`src/rtl/piso_shift_register.sv`:
```
// ---------------------------------------------------------------------------
// piso_shift_register
//   Parallel-in serial-out shift register. A WIDTH-bit word is captured
//   through a load/ready handshake and presented one bit at a time on
//   serial_out. Each bit advances on the shared shift strobe. A PISO and a
//   SIPO wired serial_out->serial_in with a common shift therefore move a
//   word end to end.
//
//   Parameters
//     WIDTH      word width in bits (>= 2)
//     MSB_FIRST  1: bit WIDTH-1 goes out first, 0: bit 0 goes out first
//
//   Ports
//     clk         rising-edge clock
//     reset       asynchronous, active-high reset
//     load        capture request; accepted only while ready=1
//     data_in     parallel word to serialize
//     shift       advance strobe; downstream samples serial_out on it
//     ready       idle, a load will be accepted
//     busy        a word is being serialized
//     serial_out  registered bit currently presented
//     done        one-cycle pulse after the final bit is consumed
//     bit_cnt     index of the bit currently presented (0-based)
//
//   Build option
//     PISO_PARITY_EN  when defined, an even-parity bit (XOR of the captured
//                     word) is sent after the data bits, with bit_cnt=WIDTH.
//                     A word then takes WIDTH+1 strobes.
// ---------------------------------------------------------------------------
module piso_shift_register #(
    parameter int WIDTH     = 8,
    parameter bit MSB_FIRST = 1'b1
) (
    input  logic                           clk,
    input  logic                           reset,
    input  logic                           load,
    input  logic [WIDTH-1:0]               data_in,
    input  logic                           shift,
    output logic                           ready,
    output logic                           busy,
    output logic                           serial_out,
    output logic                           done,
    output logic [$clog2(WIDTH+1)-1:0]     bit_cnt
);

    localparam int CW = $clog2(WIDTH+1);
    localparam logic [CW-1:0] LAST = CW'(WIDTH-1);

`ifdef PISO_PARITY_EN
    typedef enum logic [1:0] {IDLE, SHIFT, PARITY} state_t;
`else
    typedef enum logic [1:0] {IDLE, SHIFT} state_t;
`endif

    state_t           state, state_nxt;
    logic [WIDTH-1:0] sreg,  sreg_nxt;
    logic [CW-1:0]    cnt,   cnt_nxt;
    logic             sout,  sout_nxt;
    logic             done_r, done_nxt;
`ifdef PISO_PARITY_EN
    logic             par,   par_nxt;
`endif

    // Register stage: every output comes straight from a flop.
    always_ff @(posedge clk or posedge reset) begin
        if (reset) begin
            state  <= IDLE;
            sreg   <= '0;
            cnt    <= '0;
            sout   <= 1'b0;
            done_r <= 1'b0;
`ifdef PISO_PARITY_EN
            par    <= 1'b0;
`endif
        end else begin
            state  <= state_nxt;
            sreg   <= sreg_nxt;
            cnt    <= cnt_nxt;
            sout   <= sout_nxt;
            done_r <= done_nxt;
`ifdef PISO_PARITY_EN
            par    <= par_nxt;
`endif
        end
    end

    always_comb begin
        state_nxt = state;
        sreg_nxt  = sreg;
        cnt_nxt   = cnt;
        sout_nxt  = sout;
        done_nxt  = 1'b0;
`ifdef PISO_PARITY_EN
        par_nxt   = par;
`endif
        case (state)
            IDLE: begin
                // shift is ignored here, including on the accepting edge.
                if (load) begin
                    sreg_nxt  = data_in;
                    cnt_nxt   = '0;
                    sout_nxt  = MSB_FIRST ? data_in[WIDTH-1] : data_in[0];
                    state_nxt = SHIFT;
`ifdef PISO_PARITY_EN
                    par_nxt   = ^data_in;
`endif
                end
            end
            SHIFT: begin
                if (shift) begin
                    if (cnt == LAST) begin
`ifdef PISO_PARITY_EN
                        state_nxt = PARITY;
                        cnt_nxt   = CW'(WIDTH);
                        sout_nxt  = par;
`else
                        state_nxt = IDLE;
                        cnt_nxt   = '0;
                        sout_nxt  = 1'b0;
                        sreg_nxt  = '0;
                        done_nxt  = 1'b1;
`endif
                    end else begin
                        // The bit after the one on serial_out sits next to
                        // the exit end of the register.
                        sreg_nxt = MSB_FIRST ? {sreg[WIDTH-2:0], 1'b0}
                                             : {1'b0, sreg[WIDTH-1:1]};
                        sout_nxt = MSB_FIRST ? sreg[WIDTH-2] : sreg[1];
                        cnt_nxt  = cnt + 1'b1;
                    end
                end
            end
`ifdef PISO_PARITY_EN
            PARITY: begin
                if (shift) begin
                    state_nxt = IDLE;
                    cnt_nxt   = '0;
                    sout_nxt  = 1'b0;
                    sreg_nxt  = '0;
                    done_nxt  = 1'b1;
                end
            end
`endif
            default: state_nxt = IDLE;
        endcase
    end

    assign ready      = (state == IDLE);
    assign busy       = (state != IDLE);
    assign serial_out = sout;
    assign done       = done_r;
    assign bit_cnt    = cnt;

endmodule

```
`config.mk`:
```
export PLATFORM = ihp-sg13g2
export DESIGN_NAME = piso_shift_register
export DESIGN_NICKNAME = d
export VERILOG_FILES = /design/src/rtl/piso_shift_register.sv
export SDC_FILE = /design/constraint.sdc
export NUM_CORES = 1
export LEC_CHECK = 0
export BUFFER_PORTS_ARGS = -buffer_cell sg13g2_buf_4
export CORE_AREA = 18 18 81 84
export DETAILED_ROUTE_END_ITERATION = 8
export DIE_AREA = 0 0 99 102
export PLACE_DENSITY_LB_ADDON = 0.2
export REMOVE_ABC_BUFFERS = 1
export SLEW_MARGIN = 20
export SYNTH_ARGS = -nofsm -noshare
export SYNTH_HDL_FRONTEND = slang
export SYNTH_SLANG_ARGS = --single-unit
```
`constraint.sdc`:
```
create_clock -name clk -period 0.8 [get_ports clk]
set_input_delay 0 -clock clk [delete_from_list [all_inputs] [get_ports clk]]
set_output_delay 0 -clock clk [all_outputs]
set_load 0.005 [all_outputs]
```
==> impl_metrics.ini, run 1 <==
[outcome]
status = finished, final reports clean

[sta]
grt_setup_unrepaired = true
worst_slack_ns = 0.0221
finalCritPeriodShare_pct = 97.2
hold_viol = 0
whs_ns = 0.0264
period_minus_slack_ns = 0.778
worstMarginPinSlew_ns = 0.180
fin_worst_skew_ns = 0.00140
drv_slew = 0
slew-limit-headroom_pct = 92.8
clock.fmax_mhz = 1290
final.setup.tns_ns = 0
setup_viol = 0
drv_fanout = 0

[drt]
routed_wl_um = 2530
dr.pass1.iters = 3
ant_nets = 0
detail_route.wl_per_cell_um = 21.8
drc_errors = 0
first_iter_violations = 29
via_count = 643
via_per_inst = 5.54

[grt]
grt_antenna_before_repair = 0
grt_pass1_wl_um = 4250
grt.overflow.total = 0
grt_max_degree = 9
first_global_vias = 682
track_usage_pct = 3.88

[synthesis]
synthesis.area_mm2 = 0.00130
yosys_register_bits = 14
synth_seq_area_share_pct = 52.9
synth.most_common_cell = o21ai_1
ys_top_cells_by_count = o21ai_1, dfrbpq_1, inv_1
yosys_warnings = 1
synth_area_leaders = dfrbpq_1, o21ai_1, a22oi_1, and2_1, inv_1
synth.distinct_cells = 18
synth_area_per_cell_um2 = 16.2
netlist_instances = 80
yosys.area.top_type_share_pct = 52.9
ys.flop_type = dfrbpq_1
synth_top_cell_by_area = dfrbpq_1

[die]
nWellTaps = 0
initial_core_util_pct = 32.4
dieArea_mm2 = 0.0101
die_y_um = 102
pin_count = 20
core_mm2 = 0.00401
row_count = 17
die_w_um = 99

[clock_network]
cts.hold.buffers_added = 0
clk_latency_ns = 0.17
htreeDepth = 1
cts_max_path_buffers = 2
cts_tree = done
cts_root_buf = buf_2
cts.sinks = 14
cts_made_buffers = 3
clk_pin_slew_ns = 0.08

[worst_setup_path]
arrival_ns = 0.84
crit_type = reg -> reg
worstPathRequired_ns = 0.86
cpLargestDelayFamily = flip-flops
crit_path_max_incr_delay_ns = 0.22
path_buf_inv = 1
crit_fanout = 6
path_cells = nand3_1 -> buf_2 -> o21ai_1 -> a22oi_1
critPathCaptureType = flip-flop
cpMaxStageDelayCell = dfrbpq_2
start_kind = flip-flop

[pwr]
fin_total_pwr_mw = 2.25
vdd_drop_max_v = 0.0107
power_leakage_nw = 152
power.density_mw_per_mm2 = 1320

[finish]
final_util_pct = 42.7
fill_cells = 262
fin_nets = 130
layout-drive-gt1-share_pct = 32.8
antenna_cells = 0
area_delta_synth_final_pct = 31.9

[flow_run]
max_cap_viol_count = 0

[placement]
portBuffers = 19
place_congestion = 0.455
pre_cts_ws_ns = -0.00519
hpwl_um = 1940

[worst_hold_path]
hp-class = in -> reg
==> cell usage in the layout (no fill, tap or decap), types with 2 or more instances in the layout <==
cell | synthesis | routed
and2_1 | 8 | 7
dfrbpq_1 | 14 | 10
nor2_1 | 4 | 3
dfrbpq_2 | 0 | 4
inv_1 | 11 | 11
o21ai_1 | 15 | 15
a22oi_1 | 7 | 7
a21o_1 | 4 | 4
buf_1 | 2 | 12
buf_2 | 2 | 9
nand2_1 | 2 | 2
buf_4 | 0 | 21
nand3_1 | 2 | 2
==> metrics by stage <==
stage / std cells / cell area (µm²)
2_1_floorplan: 74 / 1220
3_3_place_gp: 107 / 1610
3_5_place_dp: 107 / 1610
4_1_cts: 110 / 1640
5_1_grt: 116 / 1710
6_report: 116 / 1710
==> worst register-to-register path: stages (launching register included) <==
cell,delay [ns]
dfrbpq_2,0.22
nand3_1,0.12
buf_2,0.14
o21ai_1,0.11
a22oi_1,0.08
==> layout make-up <==
type	count	area, µm²	area share [%]
flip-flops and latches	14	693	40.5
multi-input cells	49	484	28.3
repair buffers	39	446	26.1
inverters	11	59.9	3.50
clock buffers	3	27.2	1.59
==> metal layers <==
metal / track usage (%) / vias to the layer above / routed length [µm]
Metal5: 0 / - / 0
Metal4: 0 / 0 / 11
Metal1: - / 354 / -
Metal3: 5.57 / 4 / 984
Metal2: 10.4 / 285 / 1540
==> report_power, final <==
group,internal [mW],total [mW],switching [mW]
clock,0.0758,0.215,0.139
combinational,0.388,0.700,0.313
sequential,1.26,1.34,0.0778
==> flip-flops by register name (all words and copies together) (netlist names) <==
signal	flops
state	1
serial_out	1
done	1
bit_cnt	4
sreg	7
==> timing repair <==
| item | in CTS | in global routing |
|---|---|---|
| resized for setup | 2 | 10 |
| setup endpoints to repair | 6 | 12 |
| setup buffers | 0 | 6 |
| pin swaps | 0 | 4 |
| hold endpoints to repair | 0 | 0 |
==> final timing paths <==
check | from | to | slack (ns) | depth (start not counted)
setup reg to reg | bit_cnt[1] | sreg[2] | 0.02 | 4
hold / removal | load | state[0] | 0.03 | 3
setup / recovery | bit_cnt[1] | sreg[2] | 0.02 | 4
max in group asynchronous | reset | sreg[5] | 0.55 | 3
min in group asynchronous | reset | bit_cnt[3] | 0.19 | 3
hold reg to reg | bit_cnt[3] | done | 0.31 | 1
==> cells by family (layout without fill, tap and decap cells) <==
group           count (synthesis)  count (layout)  synth area share, %
buf+inv                        17              53                 10.8
flops                          14              14                 52.9
simple gates                   22              22                 15.4
compound gates                 27              27                 21.0
Note: power is estimated with default switching activity, not from simulation.
==> inputs of run 2 (changes only) <==
- SETUP_SLACK_MARGIN: not set -> 0.5
==> run 2 against run 1 <==
  * Global-route usage increased by 0.14 points
  * Total power increased by 8.5%
  * Combinational power increased by 28%
  * First-iteration DRC count increased by 38%
  * Via count increased by 2.6%
  * Clock power about the same
  * Hold slack got worse by 0.0094 ns
  * Maximum frequency increased by 0.70%
  * Die area unchanged
  * Final area increased by 7.7%
  * Final cell count increased by 1.7%
  * Flip-flop and latch count unchanged
  * Critical path type unchanged
  * Largest cell class unchanged
==> impl_metrics.ini, run 2 (synthesis results as in run 1) <==
[worst_setup_path]
crit_fanout = 3
worstPathRequired_ns = 0.87
r2r-start = bit_cnt[0]
r2r_end = bit_cnt[2]
critPathCaptureType = flip-flop
ff2ff_setup_slack_ns = 0.03
rr_worst_depth = 4
crit_type = reg -> reg
start_kind = flip-flop
arrival_ns = 0.84

[grt]
grt_antenna_before_repair = 0
track_usage_pct = 4.02
first_global_vias = 699
grt.overflow.total = 0
grt_pass1_wl_um = 4360
grt_max_degree = 9

[sta]
slew-limit-headroom_pct = 93.1
fin_worst_skew_ns = 0.00545
worstMarginPinSlew_ns = 0.173
grt_setup_unrepaired = true
finalCritPeriodShare_pct = 96.6
hold_viol = 0
drv_fanout = 0
final.setup.tns_ns = 0
period_minus_slack_ns = 0.772
clock.fmax_mhz = 1290
whs_ns = 0.0170
setup_viol = 0
drv_slew = 0

[finish]
multi_input_area_um2 = 497
ff_latch_area_um2 = 695
final_common_cell = buf_4
fin_cells = 118
regMostFlops = sreg
fill_cells = 241
largest_reg_flops = 7
fin_nets = 132
layout_common_cells = buf_4, o21ai_1, inv_1, buf_2, dfrbpq_1
final_area_mm2 = 0.00184
antenna_cells = 0
layout-drive-gt1-share_pct = 41.5
area_delta_synth_final_pct = 42.1

[placement]
hpwl_um = 1940
dp_cells = 107
placed_area_mm2 = 0.00161
portBuffers = 19
place_congestion = 0.455

[pwr]
p_int_mw = 1.88
power_leakage_nw = 150
comb_power_share_pct = 36.7
clock_power_share_pct = 8.8
vdd_drop_max_v = 0.00696
seq_power_share_pct = 54.5
power_switching_mw = 0.567
switching_share_pct = 23.2
power.density_mw_per_mm2 = 1330

[die]
initial_core_util_pct = 32.4
die_w_um = 99
pin_count = 20
row_count = 17
core_mm2 = 0.00401
nWellTaps = 0
die_y_um = 102
dieArea_mm2 = 0.0101

[worst_hold_path]
worstHoldPathCells = 3
holdCritStartpoint = shift
whs_endpoint = bit_cnt[1]
hp-class = in -> reg

[drt]
via_count = 660
routed_wl_um = 2620
detail_route.wl_per_cell_um = 22.2
dr.pass1.iters = 4
drc_errors = 0
first_iter_violations = 40
ant_nets = 0
via_per_inst = 5.59

[clock_network]
cts_made_buffers = 3
cts.sinks = 14
cts_root_buf = buf_2
cts.hold.buffers_added = 0
clk_latency_ns = 0.18
clk_pin_slew_ns = 0.07
htreeDepth = 1
cts_tree = done
cts_max_path_buffers = 2

[outcome]
status = finished, final reports clean

[flow_run]
max_cap_viol_count = 0
run 2: changes by cell type in the layout (fill, tap and decap cells not counted), sizes merged:
cell and delta:
buf +2
run 2: worst max path at each step:
stage / start / to / cells past startpoint
after detailed placement: bit_cnt[1] / bit_cnt[3] / 4
after CTS: bit_cnt[2] / sreg[2] / 4
after global routing: bit_cnt[1] / bit_cnt[2] / 4
after floorplan: state[0] / bit_cnt[0] / 3
final: bit_cnt[0] / bit_cnt[2] / 4
after global placement: bit_cnt[0] / sreg[2] / 4
run 2: area by class of cell:
cell class / instances / area share, %
clock buffer: 3 / 1.48
inverter: 11 / 3.25
multi-input combinational: 49 / 27.0
sequential: 14 / 37.7
timing repair buffer: 41 / 30.6
run 2: stage by stage:
step	setup WS, ns	total power [mW]	utilization (%)
after floorplan	-0.145	1.67	-
after global routing	-0.0113	2.59	46.0
final	0.0275	2.44	46.0
after detailed placement	-0.00519	1.99	40.1
after CTS	0.0552	2.34	44.3
after global placement	0.0505	1.99	40.1
run 2: worst max-delay path: stages, from the launching register on:
cell      delay, ns
dfrbpq_2       0.21
buf_2          0.08
nand3_1        0.13
a21o_1         0.14
a21o_1         0.11
run 2: repair_timing:
action / in CTS / in global routing
pin swaps: 10 / 4
setup endpoints to repair: 22 / 22
gates resized for setup: 25 / 8
setup buffers: 6 / 2
run 2: power groups by stage:
stage / Clock (mW) / Sequential, mW / Combinational, mW
after detailed placement: 0 / 1.36 / 0.631
final: 0.215 / 1.33 / 0.898
after CTS: 0.225 / 1.32 / 0.789
after floorplan: 0 / 1.35 / 0.320
after global placement: 0 / 1.35 / 0.639
after global routing: 0.252 / 1.35 / 0.988
run 2: routing by layer:
layer   wire length, µm  vias up  global-route usage, %  share of wire, %
Metal1                -      359                      -                 -
Metal2             1610      293                   11.0                61
Metal3              980        8                   5.61                37
Metal4               27        0                      0               1.0
Metal5                0        -                      0                 0
==> inputs of run 3 (changes only) <==
- clock period: 0.8 -> 1 ns (I/O delays scaled with it)
==> run 3 against run 2 <==
  * Count of clock-buffer cells in the layout did not move
  * Hold slack got worse by 0.016 ns
  * Non-clock buffer count increased by 4
  * Sequential power down 20%
  * Global-route usage up 0.094 points
  * Total power decreased by 20%
  * Critical endpoint is now sreg[6]
  * Largest cell class unchanged
  * Largest power group unchanged
==> impl_metrics.ini, run 3 (synthesis results as in run 1) <==
[sta]
clock.fmax_mhz = 1260
worstMarginPinSlew_ns = 0.156
hold_viol = 0
grt_setup_unrepaired = true
period_minus_slack_ns = 0.791
slew-limit-headroom_pct = 93.8
drv_slew = 0
setup_viol = 0
drv_fanout = 0
fin_worst_skew_ns = 0.00266
finalCritPeriodShare_pct = 79.1
final.setup.tns_ns = 0
worst_slack_ns = 0.209

[worst_setup_path]
arrival_ns = 0.85
start_kind = flip-flop
ff2ff_setup_slack_ns = 0.21
crit_type = reg -> reg
critPathCaptureType = flip-flop
worstPathRequired_ns = 1.06
crit_fanout = 4

[flow_run]
max_cap_viol_count = 0

[drt]
first_iter_violations = 38
detail_route.wl_per_cell_um = 21.8
via_per_inst = 5.66
ant_nets = 0
dr.pass1.iters = 4
drc_errors = 0
via_count = 691
routed_wl_um = 2660

[clock_network]
cts_max_path_buffers = 2
cts.sinks = 14
cts_root_buf = buf_2
clk_pin_slew_ns = 0.08
cts_tree = done
htreeDepth = 1
clk_latency_ns = 0.18
cts_made_buffers = 3

[pwr]
power.density_mw_per_mm2 = 1060
vdd_drop_max_v = 0.00543
power_leakage_nw = 146

[finish]
largest_reg_flops = 7
area_delta_synth_final_pct = 42.7
final_common_cell = buf_4
fin_nets = 136
layout_common_cells = buf_4, o21ai_1, buf_1
fill_cells = 253
antenna_cells = 0
regMostFlops = sreg
final_util_pct = 46.2
layout-drive-gt1-share_pct = 36.1

[placement]
pre_cts_ws_ns = 0.153
place_congestion = 0.454
hpwl_um = 1910
portBuffers = 19

[worst_hold_path]
hp-class = in -> reg

[die]
nWellTaps = 0
row_count = 17
die_y_um = 102
initial_core_util_pct = 32.4
dieArea_mm2 = 0.0101
die_w_um = 99
core_mm2 = 0.00401
pin_count = 20

[grt]
track_usage_pct = 4.11
grt.overflow.total = 0
grt_antenna_before_repair = 0
grt_max_degree = 9
grt_pass1_wl_um = 4530
first_global_vias = 778

[outcome]
status = finished, final reports clean
-- run 3: cell type report --
class | count | area [µm²] | share of cell area, %
Clock buffer | 3 | 27.2 | 1.47
Sequential cell | 14 | 695 | 37.5
Timing Repair Buffer | 45 | 591 | 32.0
Multi-Input combinational cell | 49 | 477 | 25.8
Inverter | 11 | 59.9 | 3.24
-- run 3: worst max-delay path: stages (launching register included) --
cell	delay (ns)
dfrbpq_2	0.22
nand3_1	0.14
buf_2	0.13
o21ai_1	0.11
a22oi_1	0.07
-- run 3: per-layer routing --
layer	up-vias	wire [µm]	GRT usage [%]
Metal4	0	52	0
Metal5	-	0	0
Metal2	311	1490	10.7
Metal1	368	-	-
Metal3	12	1120	6.21
-- run 3: report_power, final --
group | total (mW) | switching (mW) | internal, mW
combinational | 0.719 | 0.277 | 0.442
sequential | 1.07 | 0.0627 | 1.01
clock | 0.173 | 0.113 | 0.0607
total | 1.96 | 0.452 | 1.51
-- run 3: repair_timing --
action	in CTS	in global routing
gates resized for setup	21	11
pin swaps	6	7
setup buffers	10	5
hold endpoints to repair	1	1
endpoints found under the setup margin	20	22
-- run 3: path summary, 6_finish.rpt --
| kind | end | startpoint | cells after the start |
|---|---|---|---|
| max in group asynchronous | done | reset | 3 |
| worst max-delay path | sreg[6] | bit_cnt[1] | 4 |
| worst max register to register | sreg[6] | bit_cnt[1] | 4 |
| worst min-delay path | bit_cnt[1] | shift | 3 |
| worst min register to register | done | bit_cnt[3] | 1 |
| min in group asynchronous | sreg[0] | reset | 2 |
-- run 3: per-stage QoR --
step           power, mW  cell area [µm²]  hold WS [ns]  cells
4_1_cts             1.86             1740      -0.00683    117
3_5_place_dp        1.57             1570         0.194    104
6_report            1.96             1850      0.000597    122
2_1_floorplan       1.34             1220         0.109     74
3_3_place_gp        1.56             1570         0.190    104
5_1_grt             2.09             1850       -0.0144    122
